[src/rtl/hex_mem_arbiter.sv]
// hex_mem_arbiter: shares one byte-wide memory between fetch, load/store and SVC requesters as byte bursts
module hex_mem_arbiter #(
    parameter int ADDR_W     = 12,
    parameter int FIXED_PRIO = 0
) (
    input  logic                  clk,
    input  logic                  rst,
    input  logic [2:0]            req_valid,
    input  logic [2:0]            req_we,
    input  logic [2:0]            req_byte,
    input  logic [3*ADDR_W-1:0]   req_addr,
    input  logic [95:0]           req_wdata,
    output logic [2:0]            req_ready,
    output logic [2:0]            rsp_valid,
    output logic [31:0]           rsp_rdata,
    output logic                  mem_en,
    output logic                  mem_we,
    output logic [ADDR_W-1:0]     mem_addr,
    output logic [7:0]            mem_wdata,
    input  logic [7:0]            mem_rdata
);
    typedef enum logic [1:0] {IDLE, ISSUE, DRAIN, RESP} state_t;
    state_t              r_state, w_next;
    logic [1:0]          r_win, r_rr_last, r_beat, r_cap_idx, w_win, w_start;
    logic                r_we, r_byte, r_cap, w_grant, w_last;
    logic [ADDR_W-1:0]   r_addr;
    logic [31:0]         r_wdata, r_rdata;
    logic [2:0]          w_sum;
    assign w_grant = rst && r_state == IDLE && |req_valid;
    assign w_last  = r_byte || r_beat == 2'd3;
    // pick the first valid requester in search order; lower search offsets overwrite higher ones
    always_comb begin
        w_start = (FIXED_PRIO != 0) ? 2'd0 : (r_rr_last == 2'd2) ? 2'd0 : r_rr_last + 2'd1;
        w_win   = 2'd0;
        w_sum   = 3'd0;
        for (int k = 2; k >= 0; k--) begin
            w_sum = {1'b0, w_start} + 3'(k);
            w_sum = (w_sum >= 3'd3) ? w_sum - 3'd3 : w_sum;
            if (req_valid[w_sum[1:0]]) w_win = w_sum[1:0];
        end
    end
    // next state and all port outputs; everything idles at zero outside its own state
    always_comb begin
        w_next    = r_state;
        req_ready = 3'd0;
        rsp_valid = 3'd0;
        rsp_rdata = 32'd0;
        mem_en    = 1'b0;
        mem_we    = 1'b0;
        mem_addr  = '0;
        mem_wdata = 8'd0;
        case (r_state)
            IDLE: begin
                req_ready = w_grant ? 3'b001 << w_win : 3'd0;
                w_next    = w_grant ? ISSUE : IDLE;
            end
            ISSUE: begin
                mem_en    = 1'b1;
                mem_we    = r_we;
                mem_addr  = r_addr + ADDR_W'(r_beat);
                mem_wdata = r_wdata[{r_beat, 3'b000} +: 8];
                w_next    = !w_last ? ISSUE : r_we ? RESP : DRAIN;
            end
            DRAIN: w_next = RESP;
            RESP: begin
                rsp_valid = 3'b001 << r_win;
                rsp_rdata = r_we ? 32'd0 : r_rdata;
                w_next    = IDLE;
            end
            default: w_next = IDLE;
        endcase
    end
    // state register; reset abandons any burst in flight
    always_ff @(posedge clk or negedge rst) begin
        if (!rst) r_state <= IDLE;
        else      r_state <= w_next;
    end
    // request latch, beat counter and read-byte capture one cycle behind each read strobe
    always_ff @(posedge clk or negedge rst) begin
        if (!rst) begin
            r_win     <= 2'd0;
            r_rr_last <= 2'd2;
            r_we      <= 1'b0;
            r_byte    <= 1'b0;
            r_addr    <= '0;
            r_wdata   <= 32'd0;
            r_rdata   <= 32'd0;
            r_beat    <= 2'd0;
            r_cap     <= 1'b0;
            r_cap_idx <= 2'd0;
        end else begin
            r_cap     <= mem_en && !mem_we;
            r_cap_idx <= r_beat;
            if (r_cap) r_rdata[{r_cap_idx, 3'b000} +: 8] <= mem_rdata;
            if (w_grant) begin
                r_win     <= w_win;
                r_rr_last <= w_win;
                r_we      <= req_we[w_win];
                r_byte    <= req_byte[w_win];
                r_addr    <= req_addr[w_win*ADDR_W +: ADDR_W];
                r_wdata   <= req_wdata[{w_win, 5'b00000} +: 32];
                r_beat    <= 2'd0;
                r_rdata   <= 32'd0;
            end else if (r_state == ISSUE) begin
                r_beat <= r_beat + 2'd1;
            end
        end
    end
endmodule

[config.mk]
export PLATFORM = asap7
export DESIGN_NAME = hex_mem_arbiter
export DESIGN_NICKNAME = d
export VERILOG_FILES = /design/src/rtl/hex_mem_arbiter.sv
export SDC_FILE = /design/constraint.sdc
export NUM_CORES = 1
export LEC_CHECK = 0
export ABC_CLOCK_PERIOD_IN_PS = 280
export BUFFER_PORTS_ARGS = -buffer_cell BUFx4_ASAP7_75t_R
export CAP_MARGIN = 40
export CELL_PAD_IN_SITES_DETAIL_PLACEMENT = 1
export CELL_PAD_IN_SITES_GLOBAL_PLACEMENT = 2
export CORE_MARGIN = 1.2
export CORE_UTILIZATION = 33
export CORNER = BC
export DETAILED_ROUTE_END_ITERATION = 8
export HOLD_SLACK_MARGIN = 12.0
export PLACE_DENSITY_LB_ADDON = 0.1
export SYNTH_ARGS = -nofsm -noshare
export SYNTH_HDL_FRONTEND = slang
export SYNTH_SLANG_ARGS = --single-unit
[constraint.sdc]
# times in ps, capacitances in fF
create_clock -name clk -period 280 [get_ports clk]
set_input_delay 28 -clock clk [delete_from_list [all_inputs] [get_ports clk]]
set_output_delay 28 -clock clk [all_outputs]
set_load 3 [all_outputs]
[asap7_excerpts/config.mk]
# Excerpt of asap7/config.mk
# A value set with ?= is a default, which the design's own settings replace.
export DONT_USE_CELLS          = *x1p*_ASAP7* *xp*_ASAP7*
export DONT_USE_CELLS          += SDF* ICG*
export IO_PLACER_H             ?= M4
export IO_PLACER_V             ?= M5
export PLACE_DENSITY ?= 0.60
export MIN_ROUTING_LAYER       ?= M2
export MIN_CLK_ROUTING_LAYER   ?= M4
export MAX_ROUTING_LAYER       ?= M7
[asap7_excerpts/tech.lef]
# Excerpt of asap7/lef/asap7_tech_1x_201209.lef
LAYER M1
  TYPE ROUTING ;
  DIRECTION VERTICAL ;
  PITCH 0.036 ;
  WIDTH 0.018 ;
END M1
LAYER M2
  TYPE ROUTING ;
  DIRECTION HORIZONTAL ;
  WIDTH 0.018 ;
  PITCH 0.045 0.036 ;
END M2
LAYER M3
  TYPE ROUTING ;
  DIRECTION VERTICAL ;
  PITCH 0.036 ;
  WIDTH 0.018 ;
END M3
LAYER M4
  TYPE ROUTING ;
  DIRECTION HORIZONTAL ;
  PITCH 0.048 ;
  WIDTH 0.024 ;
END M4
LAYER M5
  TYPE ROUTING ;
  DIRECTION VERTICAL ;
  PITCH 0.048 ;
  WIDTH 0.024 ;
END M5
LAYER M6
  TYPE ROUTING ;
  DIRECTION HORIZONTAL ;
  PITCH 0.064 ;
  WIDTH 0.032 ;
END M6
LAYER M7
  TYPE ROUTING ;
  DIRECTION VERTICAL ;
  PITCH 0.064 ;
  WIDTH 0.032 ;
  TYPE ROUTING ;
  DIRECTION VERTICAL ;
END M7
# Excerpt of asap7/lef/asap7sc7p5t_28_R_1x_220121a.lef
SITE asap7sc7p5t
  CLASS CORE ;
  SIZE 0.054 BY 0.270 ;
END asap7sc7p5t
[asap7_excerpts/setRC.tcl]
# Excerpt of asap7/setRC.tcl
# kohm/um and fF/um, for estimates until the routed wires are extracted.
set_layer_rc -layer M2 -resistance 4.62311E-02 -capacitance 1.84542E-01
set_layer_rc -layer M3 -resistance 3.63251E-02 -capacitance 1.53955E-01
set_layer_rc -layer M4 -resistance 2.03083E-02 -capacitance 1.89434E-01
set_layer_rc -layer M5 -resistance 1.93005E-02 -capacitance 1.71593E-01
set_layer_rc -layer M6 -resistance 1.18619E-02 -capacitance 1.76146E-01
set_layer_rc -layer M7 -resistance 1.25311E-02 -capacitance 1.47030E-01
set_wire_rc -signal -resistance 3.23151E-02 -capacitance 1.73323E-01
set_wire_rc -clock -resistance 5.13971E-02 -capacitance 1.44549E-01
[asap7_excerpts/cells.lib]
/* Excerpt of the cell library that the flow read, with its values unchanged. Cells: for some kinds
   of gate, the type with the most total area after synthesis of run 1. It also covers part of the
   worst setup path after synthesis of run 1. Delay tables are given for some arcs of that path. The
   other tables are samples, cut to their first index points. All files have the units and
   conditions of the first. Other cells, attributes and tables are omitted. */
/* asap7/lib/NLDM/asap7sc7p5t_AO_RVT_FF_nldm_211120.lib.gz */
library (asap7sc7p5t_AO_RVT_FF_nldm_211120) {
  delay_model : table_lookup;
  capacitive_load_unit (1,ff);
  leakage_power_unit : "1pW";
  time_unit : "1ps";
  voltage_unit : "1V";
  nom_temperature : 0;
  nom_voltage : 0.77;
  operating_conditions (PVT_0P77V_0C) {
    process : 1;
    temperature : 0;
    voltage : 0.77;
  }
  cell (AO22x1_ASAP7_75t_R) {
    area : 0.13122;
    leakage_power () {
      value : 71.8776;
    }
    pin (Y) {
      direction : output;
      function : "(A1 * A2) + (B1 * B2)";
    }
    pin (A1) {
      direction : input;
      capacitance : 0.415121;
    }
    pin (A2) {
      direction : input;
      capacitance : 0.451093;
    }
    pin (B1) {
      direction : input;
      capacitance : 0.439486;
    }
    pin (B2) {
      direction : input;
      capacitance : 0.466129;
    }
  }
}
/* asap7/lib/NLDM/asap7sc7p5t_INVBUF_RVT_FF_nldm_220122.lib.gz */
library (asap7sc7p5t_INVBUF_RVT_FF_nldm_211120) {
  lu_table_template (delay_template_7x7_x1) {
    variable_1 : input_net_transition;
    variable_2 : total_output_net_capacitance;
  }
  cell (INVx1_ASAP7_75t_R) {
    area : 0.04374;
    pin (Y) {
      direction : output;
      function : "!A";
      timing () {
        related_pin : "A";
        timing_sense : negative_unate;
        timing_type : combinational;
        cell_rise (delay_template_7x7_x1) {
          index_1 ("5, 10, 20, 40, 80, 160, 320");
          index_2 ("0.72, 1.44, 2.88, 5.76, 11.52, 23.04, 46.08");
          values ( \
            "5.14806, 7.10554, 10.9386, 18.4988, 33.611, 63.8098, 124.057", \
            "6.61307, 8.77241, 12.5882, 20.1878, 35.2695, 65.3812, 125.717", \
            "8.68634, 11.5546, 16.0743, 23.6779, 38.7117, 68.7532, 129.057", \
            "11.5826, 15.3862, 21.4407, 30.6086, 45.8807, 76.0423, 136.01", \
            "15.5679, 20.7902, 28.861, 41.2033, 59.6935, 89.9615, 149.886", \
            "21.3729, 28.3053, 39.0587, 55.8996, 80.5968, 117.616, 178.899", \
            "30.1036, 39.2435, 53.6985, 75.924, 109.691, 159.007, 233.942" \
          );
        }
      }
    }
    pin (A) {
      direction : input;
      capacitance : 0.683716;
    }
  }
}
/* asap7/lib/NLDM/asap7sc7p5t_OA_RVT_FF_nldm_211120.lib.gz */
library (asap7sc7p5t_OA_RVT_FF_nldm_211120) {
  cell (OA222x2_ASAP7_75t_R) {
    area : 0.17496;
    leakage_power () {
      value : 140.729;
    }
    pin (Y) {
      direction : output;
      function : "(A1 * B1 * C1) + (A1 * B1 * C2) + (A1 * B2 * C1) + (A1 * B2 * C2) + (A2 * B1 * C1) + (A2 * B1 * C2) + (A2 * B2 * C1) + (A2 * B2 * C2)";
    }
    pin (A1) {
      direction : input;
      capacitance : 0.652848;
    }
    pin (A2) {
      direction : input;
      capacitance : 0.609361;
    }
    pin (B1) {
      direction : input;
      capacitance : 0.608128;
    }
    pin (B2) {
      direction : input;
      capacitance : 0.56258;
    }
    pin (C1) {
      direction : input;
      capacitance : 0.611638;
    }
    pin (C2) {
      direction : input;
      capacitance : 0.578249;
    }
  }
}
/* asap7/lib/NLDM/asap7sc7p5t_SIMPLE_RVT_FF_nldm_211120.lib.gz */
library (asap7sc7p5t_SIMPLE_RVT_FF_nldm_250407) {
  lu_table_template (delay_template_7x7) {
    variable_1 : input_net_transition;
    variable_2 : total_output_net_capacitance;
  }
  cell (OR4x1_ASAP7_75t_R) {
    area : 0.10206;
    pin (Y) {
      direction : output;
      function : "(A) + (B) + (C) + (D)";
      timing () {
        related_pin : "C";
        timing_sense : positive_unate;
        timing_type : combinational;
        cell_fall (delay_template_7x7) {
          index_1 ("5, 10, 20, 40, 80, 160, 320");
          index_2 ("0.72, 1.44, 2.88, 5.76, 11.52, 23.04, 46.08");
          values ( \
            "25.011, 27.8934, 32.5978, 40.5182, 54.6336, 81.568, 134.871", \
            "25.9044, 28.7735, 33.4832, 41.4054, 55.5268, 82.4623, 135.765", \
            "27.6714, 30.5369, 35.2469, 43.1719, 57.2928, 84.2386, 137.544", \
            "30.6466, 33.6204, 38.3894, 46.3987, 60.5524, 87.5018, 140.802", \
            "35.292, 38.3431, 43.2666, 51.441, 65.8672, 92.9728, 146.29", \
            "43.4682, 46.7068, 51.8352, 60.2463, 74.8031, 102.075, 155.58", \
            "58.0273, 61.5575, 67.1063, 75.9418, 90.8791, 118.162, 171.656" \
          );
        }
      }
    }
    pin (A) {
      direction : input;
      capacitance : 0.65693;
    }
    pin (B) {
      direction : input;
      capacitance : 0.613645;
    }
    pin (C) {
      direction : input;
      capacitance : 0.612334;
    }
    pin (D) {
      direction : input;
      capacitance : 0.630443;
    }
  }
}
/* asap7/lib/NLDM/asap7sc7p5t_SEQ_RVT_FF_nldm_220123.lib */
library (asap7sc7p5t_SEQ_RVT_FF_nldm_220123) {
  power_lut_template (passive_power_template_7x1) {
    variable_1 : input_transition_time;
  }
  cell (DFFASRHQNx1_ASAP7_75t_R) {
    area : 0.37908;
    leakage_power () {
      value : 190.671;
    }
    pin (QN) {
      direction : output;
      function : "IQN";
    }
    pin (CLK) {
      direction : input;
      capacitance : 0.503152;
      internal_power () {
        when : "(!D * !RESETN * !SETN * !QN)";
        rise_power (passive_power_template_7x1) {
          index_1 ("5, 10, 20");
          values ( \
            "0.3345, 0.32966, 0.324972" \
          );
        }
      }
    }
    pin (D) {
      direction : input;
      capacitance : 0.623429;
    }
    pin (RESETN) {
      direction : input;
      capacitance : 0.802909;
    }
    pin (SETN) {
      direction : input;
      capacitance : 1.16446;
    }
    ff (IQN,IQNN) {
      clear : "!SETN";
      clocked_on : "CLK";
      next_state : "!D";
      preset : "!RESETN";
    }
  }
}
# The excerpt's cells in the synthesized netlist of run 1
# synth_cell_usage
cell,count,area_um2
DFFASRHQNx1,88,33.359
OA222x2,46,8.048
AO22x1,46,6.036
INVx1,57,2.493
OR4x1,1,0.102
other types (23),310,30.035
total,548,80.073

# Worst setup path after synthesis of run 1, arc by arc
# No wires, ideal clock.
# synth_path_start
path_type,reg-to-output
launch_clk_at_ps,0.0
# synth_path_arcs
cell,pins,edges,in_slew_ps,fanout,load_fF,cell_delay_ps
DFFASRHQNx1,CLK -> QN,rise -> fall,0.0,1,0.58,34.2
BUFx2,A -> Y,fall -> fall,13.4,10,8.35,25.2
OR2x2,B -> Y,fall -> fall,23.6,2,1.76,22.1
INVx1,A -> Y,fall -> rise,9.1,1,1.65,9.0
FAx1,CI -> CON,rise -> fall,12.3,4,3.36,24.1
OR5x1,E -> Y,fall -> fall,41.4,6,4.47,49.3
OR4x1,C -> Y,fall -> fall,30.4,2,1.55,32.5
XNOR2x2,B -> Y,fall -> rise,14.5,1,0.58,21.6
AND2x2,B -> Y,rise -> rise,6.5,1,3.00,17.7
# synth_path_end
arrival_time_ps,235.8
t_required_ps,252.0
slack_ps,16.2

==> impl_metrics.csv, run 1 <==
group,metric,value,unit
cells_and_area,final_cell_mix,"212 x BUFx4_ASAP7_75t_R, 141 x BUFx2_ASAP7_75t_R, 88 x DFFASRHQNx1_ASAP7_75t_R, 88 x TIEHIx1_ASAP7_75t_R, 54 x INVx1_ASAP7_75t_R",
synth,count_of_mapped_cells_out_of_synthesis,548,
setup_path,setup.worst_path.end_class,"primary output",
setup_path,worst-r2r-cell-count,6,
power,intPower,0.00187,W
route,drcViolationCount,0,
power,total_switching_power,0.00114,W
global_route,grt_residual_overflow,0,
synth,post_synthesis_async_set_or_reset_flop_share,100,%
route,final_antenna_net_count,0,
timing,achievable-frequency,3400,MHz
route,detail_route.wirelength,2.45,mm
synth,synth_top_area_cell,"DFFASRHQNx1_ASAP7_75t_R",
timing,slew_viol_final,0,
synth,synth_ff_type,"DFFASRHQNx1_ASAP7_75t_R",
cells_and_area,finish.net_count,1123,
power,switching_share,38.0,%
timing,worst_setup_skew_after_layout,3.15,ps
route,routed_via_density,6.63,
synth,ys.warnings.count,1,
power,share_seq_of_total_power,31.9,%
hold_path,worst_hold_path.endpoint,"r_wdata[30]",
route,first_pass_iters,4,
global_route,grt_usage,9.12,%
synth,post_synth_cell_types,28,
setup_path,critical_path_start_type,"flip-flop",
cts,cts_inserted_buffers,9,
hold_path,hp-class,"in2reg",
synth,synth.ff_latch_count,88,
timing,layout_setup_ws,-14.5,ps
flow_run,timing.max_cap.violations,0,
setup_path,criticalPathCategory,"reg2out",
synth,yosys.area_share.simple,19.5,%
cells_and_area,layout.cells.most_common,"BUFx4_ASAP7_75t_R",
cells_and_area,syn_to_final_growth,49.6,%
cts,worst_skew_pair.late_latency,50,ps
route,dr.first_iter.drc_count,193,
power,leakagePower,62.5,nW
setup_path,terminus_of_the_critical_flop_to_flop_path,"r_wdata[18]",
timing,grt_setup_unrepaired,"yes",
synth,mappedNetlistArea,80.1,um2
route,m4RoutedLength,206,um
power,power.share.combinational,58.2,%
cts,cts.clk_slew.worst_paths,23,ps
cts,cts_sinks,88,
power,clockPowerShare,9.9,%
route,avgRoutedWirePerCell,2.25,um
synth,ys_top_cells_by_area,"DFFASRHQNx1_ASAP7_75t_R 42%, OA222x2_ASAP7_75t_R 10%, AO22x1_ASAP7_75t_R 7.5%",
floorplan,die_h,18.0,um
global_route,largest_net_degree_at_the_start_of_global_routing,51,
cts,clock_tree_buf_depth,2,
route,dr_total_vias,7232,
setup_path,arrival,266,ps
power,power_density,25100,nW/um2
synth,post_synthesis_adder_cell_area_fraction,0.419,%
hold_path,hold_depth,3,
timing,setup_viol,3,
setup_path,reg2reg_slack,48,ps
placement,port_buffers,210,
cts,tritoncts_clock_tree,"done",
hold_path,hold_path_startpoint,"req_wdata[30]",
timing,finalHoldViolCount,0,
placement,post-dp-hpwl,1.81,mm
global_route,grt_pass1_vias,7395,
placement,place.detailed.instances,923,
cts,cts_max_level,3,
outcome,violated_checks,"negative setup slack",
cts,root_buffer,"BUFx4_ASAP7_75t_R",
floorplan,floorplan.initialDensity,33.6,%
placement,gp_routability_congestion,0.548,
timing,slew_headroom,62.7,%
power,vdd.ir_drop.worst,7.88,mV
floorplan,dieWidth,18.0,um
floorplan,design.die.area,323,um2
synth,synth-compound-area-share,28.1,%
setup_path,crit_path_max_fanout,6,
synth,synthesis.area_per_instance,0.146,um2
route,detail_route.wirelength.m2,914,um
timing,minimum_clock_period,294,ps
setup_path,reg2reg_from,"r_state[1]",
synth,main_combinational_cell_family_by_area_after_synthesis,"compound AO/OA/AOI/OAI gates",
global_route,first_pass_grt_wire_length,3.77,mm
cells_and_area,layout-drive-gt1-share,58.1,%
timing,totalNegativeSetupSlack,-25.6,ps
timing,tightest_slew,119,ps
floorplan,rows,57,
cells_and_area,cell_count_final_fillers_out,1090,
timing,final_critical_path_share_of_the_clock_period,105,%
synth,sequential_element_share_of_the_synthesized_area,41.7,%
floorplan,ioPinCount,211,
setup_path,critical_path_required,252,ps
floorplan,core,239,um2
outcome,run_status,"finished with violations",
route,m3_wirelength,1.19,mm
cells_and_area,antenna_cells_inserted,0,
synth,synth.top_cell.area_share,41.7,%
synth,synth_xor_area_share,1.20,%
Yosys cell counts (all sizes together) (2+ instances only):
| cell | count |
|---|---|
| AOI21 | 4 |
| OR3 | 10 |
| OR2 | 4 |
| DFFASRHQN | 88 |
| XOR2 | 2 |
| NAND2 | 53 |
| OA222 | 46 |
| BUF | 53 |
| OA211 | 49 |
| OAI21 | 7 |
| AO21 | 6 |
| AND2 | 52 |
| NOR2 | 37 |
| AND3 | 14 |
| XNOR2 | 4 |
| OA21 | 9 |
| INV | 57 |
| OR5 | 2 |
| AO22 | 46 |
worst max-delay path: stages (launching register included):
cell and delay [ps]:
DFFASRHQNx1_ASAP7_75t_R 46, OR2x2_ASAP7_75t_R 22, INVx2_ASAP7_75t_R 7, FAx1_ASAP7_75t_R 15
OR5x1_ASAP7_75t_R 45, OR4x1_ASAP7_75t_R 34, XNOR2x2_ASAP7_75t_R 23, AND2x4_ASAP7_75t_R 14
BUFx6f_ASAP7_75t_R 12
sequential cells by signal, indices dropped and copies added (netlist names):
signal,cells
r_state,2
r_beat,2
r_cap,1
r_rdata,32
r_addr,12
r_cap_idx,2
r_we,1
r_win,2
r_rr_last,1
r_byte,1
r_wdata,32
kinds of logic after synthesis:
group,Yosys count
simple gates,174
compound gates,167
buf+inv,110
flops,88
xor+xnor,6
fa+ha+maj,2
other cells,1
power groups by stage:
stage / logic (W) / clock network (W) / registers, W
2_1_floorplan: 0.00123 / 0 / 0.000951
3_3_place_gp: 0.00152 / 0 / 0.000977
3_5_place_dp: 0.00154 / 0 / 0.000983
4_1_cts: 0.00172 / 0.000300 / 0.000968
5_1_grt: 0.00183 / 0.000315 / 0.000974
6_report: 0.00175 / 0.000298 / 0.000959
stage by stage:
| stage | power [W] | instance area, um2 | hold WS, ps | util (%) | worst slack [ps] |
|---|---|---|---|---|---|
| floorplan | 0.00218 | 83.9 | 2.21 | - | 16.2 |
| global placement | 0.00250 | 105 | 36.1 | 44.2 | 21.4 |
| detailed placement | 0.00252 | 106 | 36.1 | 44.3 | 17.5 |
| CTS | 0.00299 | 119 | 12.0 | 49.8 | -17.9 |
| global route | 0.00312 | 120 | 12.2 | 50.2 | -26.6 |
| finish | 0.00301 | 120 | 13.8 | 50.2 | -14.5 |
worst max path at each step:
stage / startpoint / to / slack [ps] / cells after the start
finish: r_beat[0] / mem_addr[11] / -14 / 8
global route: r_beat[0] / mem_addr[11] / -27 / 8
CTS: r_addr[0] / mem_addr[11] / -18 / 8
detailed placement: r_addr[0] / mem_addr[11] / 18 / 8
global placement: r_addr[0] / mem_addr[11] / 21 / 8
floorplan: r_beat[0] / mem_addr[11] / 16 / 8
per-layer routing:
| metal | up-vias | share of wire, % | track usage [%] |
|---|---|---|---|
| M7 | - | 0 | 0 |
| M6 | 0 | 0 | 0 |
| M5 | 0 | 5.6 | 3.58 |
| M4 | 118 | 8.4 | 2.89 |
| M3 | 437 | 49 | 18.8 |
| M2 | 3952 | 37 | 19.3 |
| M1 | 2725 | - | - |
final cells by class:
cell class,instances,area [um2]
flip-flops and latches,88,33.4
inverters,57,2.54
well taps,114,3.32
clock buffers,9,0.919
clock inverters,7,1.57
tie cells,88,3.85
multi-input cells,349,39.6
fillers,1687,119
repair buffers,378,34.7
what timing repair did:
item,4_1_cts,5_1_grt
hold buffers,136,5
pin swaps,9,6
resized for setup,10,5
setup buffers,4,6
endpoints found under the setup margin,16,12
endpoints found under the hold margin,101,9
(Power assumes the default switching activity.)
==> inputs of run 2 (changes only) <==
Settings changed: CELL_PAD_IN_SITES_DETAIL_PLACEMENT 1 to 0, CELL_PAD_IN_SITES_GLOBAL_PLACEMENT 2 to 1, CORE_MARGIN 1.2 to 0.5, CORE_UTILIZATION 33 to 41, GPL_TIMING_DRIVEN set to 0.
==> run 2 against run 1 <==
Effect of this change: the run still ends with negative setup slack unresolved; largest cell class unchanged; combinational power down 3%; sequential share of layout area up 0.32 points; largest power group unchanged; via count down 0.28%; design area down 1.1%; non-clock buffer count down 6; hold slack better by 0.38 ps; final cell count down 1.7%; clock skew down 0.62 ps.
==> impl_metrics.csv, run 2 (synthesis results as in run 1) <==
group,metric,value,unit
outcome,run_status,"finished with violations",
outcome,violated_checks,"negative setup slack",
timing,minimum_clock_period,297,ps
floorplan,floorplan.initialDensity,41.7,%
cells_and_area,antenna_cells_inserted,0,
placement,post-dp-hpwl,1.65,mm
cells_and_area,layout.cells.most_common,"BUFx4_ASAP7_75t_R",
cts,cts_sinks,88,
cts,cts_max_level,3,
route,m3_wirelength,1.05,mm
timing,setup_viol,5,
cells_and_area,syn_to_final_growth,47.9,%
setup_path,critical_path_start_type,"flip-flop",
cells_and_area,cell_count_final_fillers_out,1072,
placement,port_buffers,210,
global_route,grt_usage,11.6,%
cells_and_area,final_cell_mix,"211 x BUFx4_ASAP7_75t_R, 141 x BUFx2_ASAP7_75t_R, 88 x DFFASRHQNx1_ASAP7_75t_R, 88 x TIEHIx1_ASAP7_75t_R, 55 x INVx1_ASAP7_75t_R",
timing,slew_viol_final,0,
global_route,largest_net_degree_at_the_start_of_global_routing,84,
timing,achievable-frequency,3370,MHz
hold_path,hp-class,"in2reg",
global_route,grt_pass1_vias,6915,
setup_path,criticalPathCategory,"reg2out",
global_route,grt_residual_overflow,0,
route,avgRoutedWirePerCell,2.03,um
route,first_pass_iters,4,
timing,slew_headroom,45.4,%
setup_path,critical_path_required,252,ps
floorplan,dieWidth,15.0,um
flow_run,timing.max_cap.violations,0,
cells_and_area,finalInstanceArea,118,um2
timing,grt_setup_unrepaired,"yes",
cells_and_area,finish.net_count,1117,
cts,clock_tree_buf_depth,2,
timing,finalHoldViolCount,0,
floorplan,rows,51,
route,routed_via_density,6.73,
setup_path,arrival,269,ps
timing,layout_setup_ws,-16.8,ps
placement,dpl_cell_area,108,um2
cts,root_buffer,"BUFx4_ASAP7_75t_R",
cells_and_area,layout-drive-gt1-share,57.6,%
cells_and_area,utilization,61.7,%
setup_path,crit_path_max_fanout,4,
power,vdd.ir_drop.worst,6.19,mV
placement,gp_routability_congestion,0.597,
floorplan,core,192,um2
cts,cts.clk_slew.worst_paths,21,ps
timing,worst_setup_skew_after_layout,2.53,ps
floorplan,design.die.area,224,um2
route,dr.first_iter.drc_count,146,
timing,final_critical_path_share_of_the_clock_period,106,%
floorplan,die_h,15.0,um
route,detail_route.wirelength,2.18,mm
cts,cts_inserted_buffers,9,
cells_and_area,layout_top_registers,"r_rdata: 32 flops, r_wdata: 32 flops, r_addr: 12 flops",
global_route,first_pass_grt_wire_length,3.32,mm
placement,place.detailed.instances,947,
route,drcViolationCount,0,
power,power.total,0.00292,W
floorplan,ioPinCount,211,
cts,worst_skew_pair.late_latency,48,ps
cts,tritoncts_clock_tree,"done",
route,final_antenna_net_count,0,
timing,tightest_slew,175,ps
route,m4RoutedLength,221,um
route,detail_route.wirelength.m2,805,um
route,dr_total_vias,7212,
power,power_density,24700,nW/um2
setup_path,setup.worst_path.end_class,"primary output",
power,leakagePower,64.0,nW
[run 2: timing repair]
action,CTS,global route
endpoints found under the setup margin,18,16
pin swaps,6,7
hold buffers,79,20
setup buffers,7,4
endpoints found under the hold margin,161,20
[run 2: worst max-delay path: stages (launching register included)]
cell and delay, ps:
DFFASRHQNx1_ASAP7_75t_R 48, OR2x2_ASAP7_75t_R 22, INVx2_ASAP7_75t_R 7, FAx1_ASAP7_75t_R 16, OR5x1_ASAP7_75t_R 42, BUFx3_ASAP7_75t_R 19, OR3x1_ASAP7_75t_R 22, NAND2x1_ASAP7_75t_R 8
AND3x1_ASAP7_75t_R 20, BUFx4f_ASAP7_75t_R 14
[run 2: worst paths after layout]
check,slack (ps),endpoint,depth (start not counted),from
worst min register to register,44,r_win[1],1,r_win[1]
worst max-delay path,-17,mem_addr[10],9,r_addr[0]
max in group asynchronous,202,r_addr[10],4,rst
worst max register to register,74,r_wdata[14],7,r_state[0]
worst min-delay path,14,r_wdata[30],3,req_wdata[94]
min in group asynchronous,17,r_win[1],4,rst
[run 2: final cells by class]
type	count	area [um2]
clock inverter	6	0.510
clock buffer	10	0.991
sequential	88	33.4
fill	1021	73.4
tie	88	3.85
tap	102	2.97
timing repair buffer	320	30.0
inverter	57	2.52
buffer	52	4.75
multi-input combinational	349	39.5
[run 2: stage by stage]
step / hold WS (ps) / setup WS, ps / setup TNS [ps]
floorplan: 2.21 / 16.2 / 0
global placement: 42.2 / -13.0 / -21.0
detailed placement: 44.0 / -13.0 / -33.9
CTS: 12.0 / -24.1 / -97.7
global route: 12.0 / -27.9 / -163
finish: 14.1 / -16.8 / -60.0
[run 2: where the power goes]
group	total, W	internal [W]	switching (W)
clock	0.000271	0.0000954	0.000175
combinational	0.00169	0.000942	0.000751
sequential	0.000959	0.000782	0.000177
total	0.00292	0.00182	0.00110
[run 2: per-layer routing]
metal	track usage, %	share of wire (%)	vias up
M1	-	-	2713
M2	27.7	37	3852
M3	22.8	48	513
M4	2.38	10	132
M5	4.23	4.6	2
M6	0	0	0
M7	0	0	-
==> inputs of run 3 (changes only) <==
Settings changed: ABC_AREA set to 1.
==> run 3 against run 2 <==
Effect of this change: the run now ends clean; critical endpoint is now mem_addr[7]; clock skew up 0.47 ps; first-iteration DRC count rose by 12%; design area rose by 15%; routed wire length is 11% higher; largest power group unchanged.
==> impl_metrics.csv, run 3 <==
group,metric,value,unit
cells_and_area,layout.cells.most_common,"BUFx2_ASAP7_75t_R",
cts,cts_inserted_buffers,9,
power,leakagePower,71.0,nW
synth,post_synth_cell_types,27,
synth,synth_xor_area_share,0,%
cts,tritoncts_clock_tree,"done",
cells_and_area,register_cell_area_after_layout,33.4,um2
timing,achievable-frequency,3620,MHz
global_route,grt_residual_overflow,0,
floorplan,rows,53,
cells_and_area,finish.net_count,1346,
power,clockPowerShare,8.9,%
synth,mappedNetlistArea,86.8,um2
cells_and_area,layout_top_registers,"r_rdata: 32 flops, r_wdata: 32 flops, r_addr: 12 flops",
placement,dp_worst_setup_slack,-24.1,ps
cells_and_area,layout.filler_cells,1178,
cells_and_area,utilization,65.9,%
power,power.share.combinational,64.5,%
power,intPower,0.00203,W
setup_path,setup.worst_path.end_class,"primary output",
hold_path,hp-class,"in2async",
cts,clock_tree_buf_depth,2,
flow_run,timing.max_cap.violations,0,
placement,dpl_cell_area,115,um2
timing,worst_setup_skew_after_layout,3.00,ps
route,final_antenna_net_count,0,
route,drcViolationCount,0,
synth,synth_top_area_cell,"DFFASRHQNx1_ASAP7_75t_R",
timing,final_critical_path_share_of_the_clock_period,98.6,%
setup_path,arrival,248,ps
synth,synth-compound-area-share,36.5,%
power,power_density,26100,nW/um2
cells_and_area,finalInstanceArea,137,um2
placement,post-dp-hpwl,1.78,mm
timing,finalHoldViolCount,0,
setup_path,critical_path_required,252,ps
setup_path,critical_path_start_type,"flip-flop",
setup_path,crit_buf_inv,2,
floorplan,ioPinCount,211,
floorplan,design.die.area,242,um2
global_route,grt_pass1_vias,8242,
route,avgRoutedWirePerCell,1.85,um
cts,root_buffer,"BUFx4_ASAP7_75t_R",
synth,synth.ff_latch_count,88,
synth,count_of_mapped_cells_out_of_synthesis,634,
setup_path,crit_slowest_cell,"DFFASRHQNx1_ASAP7_75t_R",
timing,slew_viol_final,0,
power,vdd.ir_drop.worst,6.81,mV
synth,ys.warnings.count,1,
route,dr.first_iter.drc_count,163,
global_route,grt_usage,12.4,%
floorplan,floorplan.initialDensity,41.9,%
placement,port_buffers,210,
synth,post_synthesis_adder_cell_area_fraction,0.235,%
cts,cts_max_level,3,
global_route,first_pass_grt_wire_length,3.86,mm
timing,minimum_clock_period,276,ps
synth,synthesis.area_per_instance,0.137,um2
synth,synthTopCellsByCount,"103 x AOI21x1_ASAP7_75t_R, 96 x OAI21x1_ASAP7_75t_R, 88 x DFFASRHQNx1_ASAP7_75t_R, 75 x INVx1_ASAP7_75t_R, 67 x NOR2x1_ASAP7_75t_R",
timing,tightest_slew,158,ps
timing,slew_headroom,50.7,%
synth,main_combinational_cell_family_by_area_after_synthesis,"compound AO/OA/AOI/OAI gates",
floorplan,core,207,um2
outcome,run_status,"completed",
setup_path,crit_path_max_fanout,4,
route,detail_route.wirelength,2.42,mm
power,total_switching_power,0.00154,W
setup_path,critical_path.max_stage_delay,48,ps
cts,cts.clk_slew.worst_paths,22,ps
placement,gp_routability_congestion,0.571,
cts,worst_skew_pair.late_latency,50,ps
cts,cts_sinks,88,
cells_and_area,area_taken_by_multi_input_logic_gates,46.6,um2
timing,layout_setup_ws,3.91,ps
setup_path,crit_family,"simple AND/OR/NAND/NOR gates",
cells_and_area,layout-drive-gt1-share,48.8,%
power,switching_share,43.2,%
synth,synth_ff_type,"DFFASRHQNx1_ASAP7_75t_R",
global_route,largest_net_degree_at_the_start_of_global_routing,89,
floorplan,dieWidth,15.5,um
synth,synth.top_cell.area_share,38.4,%
synth,yosys.area_share.simple,16.8,%
cells_and_area,final_cell_mix,"261 x BUFx2_ASAP7_75t_R, 214 x BUFx4_ASAP7_75t_R, 103 x AOI21x1_ASAP7_75t_R",
setup_path,criticalPathCategory,"reg2out",
synth,yosys.cell_count.top_type,"AOI21x1_ASAP7_75t_R",
timing,setup_viol,0,
cells_and_area,syn_to_final_growth,57.4,%
synth,ys_top_cells_by_area,"DFFASRHQNx1_ASAP7_75t_R 38%, AOI21x1_ASAP7_75t_R 14%, OAI21x1_ASAP7_75t_R 13%",
setup_path,timing.critical_path.mode_cell,"NOR2x1_ASAP7_75t_R",
synth,post_synthesis_async_set_or_reset_flop_share,100,%
route,dr_total_vias,8161,
power,share_seq_of_total_power,26.6,%
synth,sequential_element_share_of_the_synthesized_area,38.4,%
timing,grt_setup_unrepaired,"yes",
timing,fin_worst_hold_slack,19.3,ps
timing,totalNegativeSetupSlack,0,ps
route,first_pass_iters,4,
floorplan,die_h,15.5,um
route,routed_via_density,6.25,
cells_and_area,antenna_cells_inserted,0,
setup_path,critical_path_cell_sequence,"NOR2x1 > FAx1 > NOR2x1 > AND3x4 > NAND2x2 > BUFx6f > NAND2x1 > AND3x1 > BUFx4f",
## run 3: cell count changes after synthesis, moves of 6 or more
cell,previous run,this run
BUFx2_ASAP7_75t_R,45,23
NAND2x1_ASAP7_75t_R,53,11
OA222x2_ASAP7_75t_R,46,0
AO21x1_ASAP7_75t_R,6,19
OA21x2_ASAP7_75t_R,9,15
NOR2x1_ASAP7_75t_R,37,67
OR3x1_ASAP7_75t_R,10,2
AO22x1_ASAP7_75t_R,46,40
OA211x2_ASAP7_75t_R,49,0
AND3x1_ASAP7_75t_R,13,19
AOI21x1_ASAP7_75t_R,4,103
INVx1_ASAP7_75t_R,57,75
AND2x2_ASAP7_75t_R,52,41
OAI21x1_ASAP7_75t_R,7,96
## run 3: final cells by class
class,count,share of cell area [%]
tie,88,2.82
tap,106,2.26
buffer,35,2.34
clock inverter,6,0.961
clock buffer,10,0.844
inverter,77,2.52
multi-input combinational,429,34.1
sequential,88,24.4
timing repair buffer,466,29.7
## run 3: path summary, 6_finish.rpt
path / start / end / slack [ps] / cells past startpoint
min in group clk: req_wdata[5] / r_wdata[5] / 20 / 5
worst max-delay path: r_addr[0] / mem_addr[7] / 4 / 9
worst min register to register: r_we / r_cap / 47 / 1
worst max register to register: r_rr_last[1] / r_wdata[19] / 35 / 10
max in group asynchronous: rst / r_rr_last[1] / 189 / 4
worst min-delay path: rst / r_wdata[21] / 19 / 4
## run 3: metal layers
layer | track usage, % | routed length (um)
M7 | 0 | 0
M6 | 0 | 0
M5 | 3.02 | 82
M4 | 2.87 | 220
M3 | 26.8 | 1240
M2 | 27.5 | 872
## run 3: timing repair
action                     in CTS  in global routing
pin swaps                       7                  4
setup endpoints to repair      12                  8
setup buffers                  13                  2
hold buffers                  214                 27
hold endpoints to repair      153                 17
## run 3: metrics by stage
step	power [W]	std cells
after global routing	0.00370	1305
after global placement	0.00281	1037
after CTS	0.00351	1279
after detailed placement	0.00283	1037
final	0.00357	1305
after floorplan	0.00239	721
## run 3: logic make-up after synthesis
kind of cell	Yosys count
compound gates	273
buf+inv	116
flops	88
fa+ha+maj	1
simple gates	155
other cells	1
## run 3: worst reg2reg max path, delay by kind of cell (launching register included)
family                 cells  stage delay [ps]
AOI/OAI and AO/OA          2               27
buffers and inverters      6              124
DFF                        1               48
and+or+nand+nor            2               33
## run 3: power by group through the flow
stage / Sequential [W] / Clock (W) / Combinational, W
3_5_place_dp: 0.000978 / 0 / 0.00185
3_3_place_gp: 0.000974 / 0 / 0.00183
5_1_grt: 0.000964 / 0.000334 / 0.00240
4_1_cts: 0.000950 / 0.000320 / 0.00224
6_report: 0.000950 / 0.000318 / 0.00230
2_1_floorplan: 0.000955 / 0 / 0.00144
